File: src/rtl/mem_adder_decoder.sv
// mem_adder_decoder: first-word fall-through FIFO that turns adder packets
// into membrane-memory writes with a wrapping neuron index.
// Optional feature macro: MEM_ADDER_DECODER_SPIKE_COUNT_EN
// (adds spike_total / total_valid, a per-timestep spike count).
module mem_adder_decoder #(
    parameter int PACKET_WIDTH = 9,
    parameter int PSUM_WIDTH   = 8,
    parameter int DEPTH        = 4,
    parameter int NUM_OUT      = 21,
    localparam int AW = (NUM_OUT > 1) ? $clog2(NUM_OUT) : 1
) (
    input  logic                    clk,
    input  logic                    rst_n,
    input  logic                    in_valid,
    output logic                    in_ready,
    input  logic [PACKET_WIDTH-1:0] in_packet,
    output logic                    out_valid,
    input  logic                    out_ready,
    output logic                    out_spike,
    output logic [PSUM_WIDTH-1:0]   out_psum,
    output logic [AW-1:0]           out_addr,
    output logic                    out_last
`ifdef MEM_ADDER_DECODER_SPIKE_COUNT_EN
    ,
    output logic [$clog2(NUM_OUT+1)-1:0] spike_total,
    output logic                         total_valid
`endif
);

    localparam int PTRW = $clog2(DEPTH);
    localparam int PW   = PTRW + 1;
    localparam logic [AW-1:0] LAST_ADDR = AW'(NUM_OUT - 1);

    logic [PACKET_WIDTH-1:0] mem_q [DEPTH];
    logic [PW-1:0]           wr_ptr_q, wr_ptr_d;
    logic [PW-1:0]           rd_ptr_q, rd_ptr_d;
    logic [AW-1:0]           addr_q, addr_d;
    logic                    full, empty;
    logic                    push, pop;
    logic [PACKET_WIDTH-1:0] head;

    // Extra MSB on each pointer separates the full and empty cases.
    assign empty = (wr_ptr_q == rd_ptr_q);
    assign full  = (wr_ptr_q[PTRW] != rd_ptr_q[PTRW]) &&
                   (wr_ptr_q[PTRW-1:0] == rd_ptr_q[PTRW-1:0]);

    // in_ready looks only at registered pointers, never at out_ready,
    // so a full FIFO refuses a push even when it pops that cycle.
    assign in_ready  = !full;
    assign out_valid = !empty;
    assign push      = in_valid && !full;
    assign pop       = !empty && out_ready;

    assign head = mem_q[rd_ptr_q[PTRW-1:0]];

    // Head fields are masked while empty so reset shows all-zero data.
    assign out_spike = !empty && head[PACKET_WIDTH-1];
    assign out_psum  = empty ? '0 : head[PSUM_WIDTH-1:0];
    assign out_addr  = addr_q;
    assign out_last  = (addr_q == LAST_ADDR);

    // Next-state for pointers and the neuron index.
    always_comb begin
        wr_ptr_d = wr_ptr_q;
        rd_ptr_d = rd_ptr_q;
        addr_d   = addr_q;
        if (push) begin
            wr_ptr_d = wr_ptr_q + PW'(1);
        end
        if (pop) begin
            rd_ptr_d = rd_ptr_q + PW'(1);
            if (addr_q == LAST_ADDR) begin
                addr_d = '0;
            end else begin
                addr_d = addr_q + AW'(1);
            end
        end
    end

    // Pointer and index state; reset empties the FIFO immediately.
    always_ff @(posedge clk or negedge rst_n) begin
        if (!rst_n) begin
            wr_ptr_q <= '0;
            rd_ptr_q <= '0;
            addr_q   <= '0;
        end else begin
            wr_ptr_q <= wr_ptr_d;
            rd_ptr_q <= rd_ptr_d;
            addr_q   <= addr_d;
        end
    end

    // Storage array; contents are don't-care until written.
    always_ff @(posedge clk) begin
        if (push) begin
            mem_q[wr_ptr_q[PTRW-1:0]] <= in_packet;
        end
    end

`ifdef MEM_ADDER_DECODER_SPIKE_COUNT_EN
    localparam int CW = $clog2(NUM_OUT + 1);

    logic [CW-1:0] cnt_q, cnt_d;
    logic [CW-1:0] tot_q, tot_d;
    logic          tv_q, tv_d;

    // Count spikes per timestep; publish and restart on the last neuron.
    always_comb begin
        cnt_d = cnt_q;
        tot_d = tot_q;
        tv_d  = 1'b0;
        if (pop) begin
            if (out_last) begin
                tot_d = cnt_q + CW'(out_spike);
                cnt_d = '0;
                tv_d  = 1'b1;
            end else if (out_spike) begin
                cnt_d = cnt_q + CW'(1);
            end
        end
    end

    // Spike-count state.
    always_ff @(posedge clk or negedge rst_n) begin
        if (!rst_n) begin
            cnt_q <= '0;
            tot_q <= '0;
            tv_q  <= 1'b0;
        end else begin
            cnt_q <= cnt_d;
            tot_q <= tot_d;
            tv_q  <= tv_d;
        end
    end

    assign spike_total = tot_q;
    assign total_valid = tv_q;
`endif

endmodule

File: config.mk
export PLATFORM = asap7
export DESIGN_NAME = mem_adder_decoder
export DESIGN_NICKNAME = d
export VERILOG_FILES = /design/src/rtl/mem_adder_decoder.sv
export SDC_FILE = /design/constraint.sdc
export NUM_CORES = 1
export LEC_CHECK = 0
export BUFFER_PORTS_ARGS = -buffer_cell BUFx2_ASAP7_75t_R
export CAP_MARGIN = 20
export CORE_UTILIZATION = 63
export CORNER = BC
export CTS_CLUSTER_SIZE = 25
export DETAILED_ROUTE_END_ITERATION = 10
export HOLD_SLACK_MARGIN = 10.0
export PLACE_DENSITY = 0.86
export SYNTH_ARGS = -nofsm -noshare
export SYNTH_HDL_FRONTEND = slang
export SYNTH_SLANG_ARGS = --single-unit
File: constraint.sdc
# times in ps, capacitances in fF
create_clock -name clk -period 330 [get_ports clk]
set_clock_uncertainty 15 [all_clocks]
set_input_delay 33 -clock clk [delete_from_list [all_inputs] [get_ports clk]]
set_output_delay 33 -clock clk [all_outputs]
set_load 0.5 [all_outputs]
==> impl_metrics.tcl, run 1 <==
set metrics [dict create \
    status "finished clean" \
    start_util_pct 66.8 \
    avgRoutedWirePerCell_um 1.61 \
    fin_area_um2 39.8 \
    crit_path_end_kind "output port" \
    via_per_inst 6.57 \
    synth_area_per_cell_um2 0.133 \
    final_core_util_pct 77.7 \
    dr.pass1.iters 3 \
    portBuffers 29 \
    holdPathStages 4 \
    die_w_um 9.37 \
    vias 2450 \
    synth_comb_area_leader "compound AO/OA/AOI/OAI gates" \
    gp_congestion 0.545 \
    synth_compound_area_share_pct 24.0 \
    dp_slack_ps 75.8 \
    path_buf_inv 1 \
    crit_required_ps 282 \
    r2r_end "wr_ptr_q[2]" \
    slew_headroom_pct 73.5 \
    crit_type "flip-flop to output port" \
    grt_pass1_wl_um 1000 \
    power.leakage_nw 22.4 \
    min_to "mem_q[2][4]" \
    rows 26 \
    cts_tree "done" \
    fmax_mhz 3510 \
    die_area_um2 87.7 \
    tns_ps 0 \
    synth_area_um2 34.2 \
    clock_path_buffers 2 \
    grt_max_degree 21 \
    mostFrequentLayoutCells "BUFx2 (62), INVx1 (38), DFFHQNx1 (36)" \
    cts_setup_buffers 0 \
    fillers 252 \
    worstPathCellList "XOR2x1 -> OR3x1 -> OA21x2 -> BUFx2" \
    cp_slowest_stage_delay_ps 79 \
    cts-buffers-inserted 5 \
    h-tree-depth 2 \
    drv_slew 0 \
    synth_xor_area_share_pct 5.80 \
    drt_wl_total_um 601 \
    maxCapViolations 0 \
    drc 0 \
    yosys_most_used_dff "DFFHQNx1" \
    grt-ovfl-total 0 \
    hpwlAfterDp_um 429 \
    min_period_ps 285 \
    clock_latency_ps 41 \
    vdd_drop_max_mv 6.62 \
    synth_cell_types 28 \
    cp_max_fo 14 \
    whs_ps 11.8 \
    synthAdderAreaFrac_pct 0 \
    cts_sinks 47 \
    netlist_instances 258 \
    post_cts_resized 0 \
    diodes 0 \
    io_pins 30 \
    r2r_cells 4 \
    core_area_um2 51.2 \
    clkTransAtPathRegs_ps 31 \
    ys_ff_latch 47 \
    setup_viol 0 \
    async_reset_ff_share_pct 23.4 \
    hold_viol 0 \
    ys_warn_count 1 \
    area_growth_syn_to_layout_pct 16.3 \
    cp-start-kind "flip-flop" \
    holdCritPathClass "primary input to flip-flop" \
    synthSimpleGateAreaFrac_pct 18.7 \
    synth_sequential_area_ratio_pct 42.9 \
    dpl_cell_area_um2 37.3 \
    rrSetupSlack_ps 71 \
    arrival_ps 237 \
    grt_pass1_vias 2231 \
    power.total_mw 1.33 \
    layout_commonest_cell "BUFx2" \
    ant_nets 0 \
    p_per_area_mw_per_mm2 33400 \
    dr.first_iter.drc_count 21 \
    track_usage_pct 8.83 \
    die_h_um 9.37 \
    drive_above_1_share_pct 42.7 \
    rsz0062_at_grt "false" \
    cp_top_family "flip-flops" \
    nNetsFinal 333 \
    crit_slowest_cell "DFFASRHQNx1" \
    worstMarginPinSlew_ps 84.9 \
    fin_cells 373 \
    timing.rr.start "rd_ptr_q[0]" \
    cts-root-buf "BUFx2" \
    min-delay-start "in_packet[4]" \
    layout_setup_ws_ps 45.4 \
    holdBufCountCts 24 \
    period_share_pct 86.2 \
    dp_cells 339 \
]
[sequential cells by signal (all words and copies together) (netlist names)]
register,count
mem_q,36
out_addr,5
rd_ptr_q,3
wr_ptr_q,3
[where the power goes]
group / leakage (nW) / switching [mW] / total, mW / internal, mW
Clock: 0.353 / 0.0675 / 0.0975 / 0.0300
Sequential: 6.83 / 0.0922 / 0.498 / 0.405
Combinational: 15.2 / 0.322 / 0.734 / 0.412
[routing by layer]
metal  GRT usage (%)  wire [µm]  vias to the layer above
M4              2.39         69                       26
M1                 -          -                      963
M6                 0          0                        0
M5              2.35         17                        0
M3              17.6        293                      150
M7                 0          0                        -
M2              20.6        221                     1311
[final cells by class]
| cell class | count | area [µm²] | area share (%) |
|---|---|---|---|
| clock buffer | 7 | 0.510 | 1.28 |
| clock inverter | 1 | 0.0729 | 0.183 |
| inverter | 38 | 1.66 | 4.18 |
| multi-input combinational | 159 | 16.6 | 41.7 |
| sequential | 47 | 14.7 | 36.9 |
| tap | 52 | 1.52 | 3.81 |
| tie | 11 | 0.481 | 1.21 |
| timing repair buffer | 58 | 4.27 | 10.7 |
[worst reg2reg max path, stage delays in order (launching register included)]
cell and delay (ps):
DFFASRHQNx1 79, XOR2x1 35, OA31x2 38, NAND2x1 45, XOR2x2 38
[kinds of logic (layout without fill, tap and decap cells)]
logic type,count (synthesis),count (layout)
buffers and inverters,51,104
other,1,11
AO/OA/AOI/OAI,76,76
AND/OR/NAND/NOR,71,71
flip-flops,47,47
XOR/XNOR,12,12
[synthesized netlist by cell type (2+ instances only)]
cell type,n,area (µm²)
INVx1,38,1.66
DFFHQNx1,36,10.5
NAND2x1,29,2.54
AND3x1,27,2.36
OA21x2,21,2.14
OA211x2,18,2.10
AO21x1,16,1.40
AO21x2,15,1.53
DFFASRHQNx1,11,4.17
BUFx2,5,0.365
BUFx3,5,0.437
XNOR2x2,5,0.802
AND2x2,4,0.350
OR3x1,4,0.350
BUFx6f,3,0.437
OAI21x1,3,0.350
XOR2x2,3,0.481
AO31x2,2,0.467
NOR2x1,2,0.175
XNOR2x1,2,0.350
XOR2x1,2,0.350
[how the worst max path moves through the flow]
stage	start	endpoint	cells past startpoint
after floorplan	rd_ptr_q[1]	out_psum[6]	5
after global placement	rd_ptr_q[0]	wr_ptr_q[2]	4
after detailed placement	rd_ptr_q[0]	wr_ptr_q[2]	4
after CTS	rd_ptr_q[0]	out_psum[3]	4
after global routing	rd_ptr_q[0]	out_psum[3]	4
final	rd_ptr_q[0]	out_psum[5]	4
Power figures use the tool's default switching activity.
==> run 2, diff against run 1 <==
==> constraint.sdc (replaced) <==
# times in ps, capacitances in fF
create_clock -name clk -period 330 [get_ports clk]
set_clock_uncertainty 15 [all_clocks]
set_input_delay 0 -clock clk [delete_from_list [all_inputs] [get_ports clk]]
set_output_delay 0 -clock clk [all_outputs]
set_load 0.5 [all_outputs]
==> run 2 against run 1 <==
  * Via count up 6.3%
  * Utilization up 5.7 points
  * Clock power up 13%
  * Power up 4.5%
  * Maximum frequency up 17%
  * Largest power group unchanged
  * Cell count up 9.7%
  * Worst setup slack better by 41 ps
  * Critical path type is now flip-flop to flip-flop
==> impl_metrics.tcl, run 2 (synthesized netlist as in run 1, its figures left out) <==
set metrics [dict create \
    status "finished clean" \
    min_to "mem_q[1][2]" \
    cts_sinks 47 \
    worstMarginPinSlew_ps 68.0 \
    route.m4.wl_um 83 \
    area_growth_syn_to_layout_pct 24.9 \
    top_usage_layer "M2" \
    nNetsFinal 369 \
    grt_pass1_vias 2348 \
    m2_usage_pct 21.3 \
    gp_congestion 0.536 \
    rsz0062_at_grt "false" \
    mostFrequentLayoutCells "BUFx2 (95), INVx1 (38), DFFHQNx1 (36)" \
    avgRoutedWirePerCell_um 1.67 \
    fin_area_um2 42.7 \
    rows 26 \
    wl_m3_um 349 \
    track_usage_pct 9.86 \
    crit_type "flip-flop to flip-flop" \
    die_h_um 9.37 \
    power.leakage_nw 24.2 \
    power.total_mw 1.39 \
    period_share_pct 73.7 \
    worstPathCellList "XOR2x1 -> OA31x2 -> NAND2x1 -> XOR2x2" \
    dp_slack_ps 95.3 \
    whs_ps 12.5 \
    diodes 0 \
    vdd_drop_max_mv 6.97 \
    largest_register_ffs 36 \
    io_pins 30 \
    min_period_ps 243 \
    p_per_area_mw_per_mm2 32500 \
    crit_slowest_cell "DFFASRHQNx1" \
    h-tree-depth 2 \
    dr.first_iter.drc_count 48 \
    final_core_util_pct 83.4 \
    grt_pass1_wl_um 1090 \
    hold_viol 0 \
    drv_slew 0 \
    holdCritPathClass "primary input to flip-flop" \
    fin_cells 409 \
    portBuffers 29 \
    cp_slowest_stage_delay_ps 71 \
    clock_latency_ps 42 \
    wl_m2_um 227 \
    m3_usage_pct 20.8 \
    die_area_um2 87.7 \
    core_area_um2 51.2 \
    post_cts_resized 0 \
    drt_wl_total_um 682 \
    drive_above_1_share_pct 48.5 \
    setup_viol 0 \
    die_w_um 9.37 \
    rrSetupSlack_ps 87 \
    holdPathStages 7 \
    arrival_ps 258 \
    crit_required_ps 345 \
    layout_commonest_cell "BUFx2" \
    timing.rr.start "wr_ptr_q[0]" \
    cp_max_fo 17 \
    slew_headroom_pct 78.7 \
    cts_tree "done" \
    cts-buffers-inserted 5 \
    clkTransAtPathRegs_ps 34 \
    use_m4_pct 2.81 \
    r2r_end "wr_ptr_q[2]" \
    fmax_mhz 4110 \
    grt-ovfl-total 0 \
    min-delay-start "in_packet[2]" \
    ant_nets 0 \
    cts-root-buf "BUFx2" \
    drc 0 \
    clock_path_buffers 2 \
    crit_path_end_kind "flip-flop" \
    dp_cells 340 \
    grt_max_degree 22 \
    start_util_pct 66.8 \
    tns_ps 0 \
    vias 2605 \
    layout_setup_ws_ps 86.8 \
    dr.pass1.iters 4 \
    maxCapViolations 0 \
    hpwlAfterDp_um 419 \
    dpl_cell_area_um2 37.4 \
    via_per_inst 6.37 \
    r2r_cells 4 \
    cp-start-kind "flip-flop" \
]
-- run 2: cell count changes in the layout (fill, tap and decap cells not counted) --
cell	change
BUFx2	+33
BUFx4f	+1
CKINVDCx5p33	+1
BUFx3	+1
-- run 2: layout make-up --
| class | instances | area [µm²] |
|---|---|---|
| multi-input combinational | 159 | 16.6 |
| fill | 235 | 8.49 |
| inverter | 38 | 1.66 |
| tie | 11 | 0.481 |
| sequential | 47 | 14.7 |
| tap | 52 | 1.52 |
| clock inverter | 2 | 0.394 |
| timing repair buffer | 94 | 6.91 |
| clock buffer | 6 | 0.481 |
-- run 2: per-layer routing --
| layer | vias up | share of wire (%) |
|---|---|---|
| M7 | - | 0 |
| M6 | 0 | 0 |
| M5 | 0 | 3.2 |
| M4 | 27 | 12 |
| M3 | 179 | 51 |
| M2 | 1364 | 33 |
| M1 | 1035 | - |
-- run 2: how the worst max path moves through the flow --
stage,start,to,slack [ps],depth (start not counted)
2_1_floorplan,rd_ptr_q[0],rd_ptr_q[2],141,4
3_3_place_gp,wr_ptr_q[0],wr_ptr_q[2],98,4
3_5_place_dp,wr_ptr_q[0],wr_ptr_q[2],95,4
4_1_cts,wr_ptr_q[0],out_psum[2],89,4
5_1_grt,wr_ptr_q[0],wr_ptr_q[2],80,4
6_report,wr_ptr_q[0],wr_ptr_q[2],87,4
-- run 2: worst max-delay path: cells and delay by family (launching register included) --
kind | cells | cell delay (ps)
AOI/OAI and AO/OA | 1 | 35
xor gates and xnor gates | 2 | 64
and+or+nand+nor | 1 | 42
DFF | 1 | 71
-- run 2: timing repair --
item / CTS / global route
endpoints found under the hold margin: 57 / 0
hold buffers: 61 / 0
setup buffers: 0 / 0
-- run 2: power by group --
group / internal [mW] / switching, mW
clock: 0.0331 / 0.0764
combinational: 0.443 / 0.349
sequential: 0.406 / 0.0812
total: 0.881 / 0.507
==> run 3, diff against run 2 <==
CORE_UTILIZATION = 53   (was 63)
PLACE_DENSITY = 0.78   (was 0.86)
clock period = 202 ps   (was 330 ps; I/O delays follow)
==> run 3 against run 2 <==
  * The run now ends with setup timing unresolved
  * Largest power group unchanged
  * Sequential cell count unchanged
  * Worst setup slack worse by 100 ps
  * Sequential share of layout area down 2.3 points
  * Critical path type is now flip-flop to output port
  * Largest cell class unchanged
==> impl_metrics.tcl, run 3 (synthesized netlist as in run 1, its figures left out) <==
set metrics [dict create \
    status "finished with violations" \
    violations "setup timing" \
    fin_cells 436 \
    crit_end "out_psum[2]" \
    nNetsFinal 390 \
    vdd_drop_max_mv 11.9 \
    holdCritPathClass "primary input to flip-flop" \
    grt_pass1_vias 2469 \
    drt_wl_total_um 735 \
    diodes 0 \
    setup_viol 20 \
    dp_slack_ps 4.99 \
    period_share_pct 108 \
    final_core_util_pct 73.1 \
    arrival_ps 204 \
    portBuffers 29 \
    layout_setup_ws_ps -17.1 \
    startpoint "rd_ptr_q[1]" \
    worstMarginPinSlew_ps 63.3 \
    cts-buffers-inserted 5 \
    vias 2725 \
    clkTransAtPathRegs_ps 31 \
    fin_area_um2 45.7 \
    crit_required_ps 187 \
    cts_tree "done" \
    drc 0 \
    core_area_um2 62.6 \
    drv_slew 0 \
    area_growth_syn_to_layout_pct 33.8 \
    hold_viol 0 \
    grt_pass1_wl_um 1140 \
    rows 29 \
    layout_commonest_cell "BUFx2" \
    crit_slowest_cell "DFFASRHQNx1" \
    r2r_cells 7 \
    mostFrequentLayoutCells "BUFx2 (83), INVx1 (37), DFFHQNx1 (36)" \
    cts-root-buf "BUFx2" \
    gp_congestion 0.537 \
    cp_max_fo 38 \
    track_usage_pct 8.90 \
    cts_sinks 47 \
    power.leakage_nw 27.4 \
    start_util_pct 54.6 \
    slew_headroom_pct 80.2 \
    timing.rr.start "rd_ptr_q[1]" \
    ant_nets 0 \
    critPathMostFrequentCell "BUFx3" \
    crit_path_end_kind "output port" \
    crit_type "flip-flop to output port" \
    avgRoutedWirePerCell_um 1.69 \
    r2r_end "mem_q[1][8]" \
    io_pins 30 \
    dp_cells 357 \
    min_period_ps 219 \
    rsz0062_at_grt "true" \
    clock_path_buffers 2 \
    grt-ovfl-total 0 \
    dpl_cell_area_um2 38.7 \
    die_h_um 10.0 \
    cp_slowest_stage_delay_ps 49 \
    drive_above_1_share_pct 52.4 \
    hpwlAfterDp_um 420 \
    rrSetupSlack_ps -10 \
    clock_latency_ps 41 \
    maxCapViolations 0 \
    grt_max_degree 39 \
    p_per_area_mw_per_mm2 54300 \
    whs_ps 16.2 \
    worstPathCellList "BUFx3 -> BUFx12f -> NAND2x1 -> OA211x2 -> OA21x2 -> BUFx3" \
    dr.first_iter.drc_count 51 \
    dr.pass1.iters 4 \
    cp-start-kind "flip-flop" \
    die_w_um 10.0 \
    h-tree-depth 2 \
    fmax_mhz 4560 \
    die_area_um2 101 \
    via_per_inst 6.25 \
    largest_register_ffs 36 \
]
==> run 3: cell types whose count changed in the layout (fill, tap and decap cells not counted), moves of 2 or more <==
cell,previous run,this run
BUFx2,95,83
BUFx3,4,22
NAND2x1,29,27
BUFx4f,1,3
NAND2x2,1,4
BUFx6f,0,11
==> run 3: layer usage <==
metal | track usage [%] | up-vias | routed length, µm
M7 | 0 | - | 0
M6 | 0 | 0 | 0
M5 | 2.55 | 0 | 24
M4 | 2.78 | 26 | 87
M3 | 18.5 | 195 | 374
M2 | 19.3 | 1428 | 248
M1 | - | 1076 | -
==> run 3: worst min-delay path by stage <==
stage               startpoint          end  slack [ps]  cells after the start
floorplan                rst_n  out_addr[0]         -32                      0
global placement         rst_n  wr_ptr_q[2]         -10                      1
detailed placement       rst_n  rd_ptr_q[2]         -10                      1
CTS                  out_ready  rd_ptr_q[0]          13                      7
global route         out_ready  rd_ptr_q[0]          15                      7
finish               out_ready  rd_ptr_q[0]          16                      7
==> run 3: critical path: cells and delay by family, from the launching register on <==
family,cells,cell delay [ps]
DFF,1,49
AOI/OAI and AO/OA,2,45
buffers and inverters,3,49
and+or+nand+nor,1,8
==> run 3: repair_timing <==
item,CTS,global route
setup buffers,3,5
resized for setup,16,22
endpoints found under the hold margin,58,0
hold buffers,59,0
cloned,0,5
pin swaps,0,14
setup endpoints to repair,10,34
==> run 3: through the flow <==
| stage | TNS (ps) | power [mW] |
|---|---|---|
| finish | -216 | 2.48 |
| global route | -311 | 2.56 |
| CTS | -98.7 | 2.36 |
| detailed placement | 0 | 2.09 |
| global placement | 0 | 2.08 |
| floorplan | 0 | 1.83 |
==> run 3: power by group <==
group	internal, mW	switching, mW	total, mW
clock	0.0515	0.118	0.169
combinational	0.894	0.645	1.54
sequential	0.662	0.114	0.777
==> run 3: layout make-up <==
cell class | instances | area, µm²
fillers | 292 | 16.8
well taps | 58 | 1.69
repair buffers | 114 | 9.71
clock buffers | 6 | 0.481
clock inverters | 2 | 0.146
tie cells | 11 | 0.481
flip-flops and latches | 47 | 14.7
multi-input cells | 160 | 16.9
inverters | 38 | 1.71
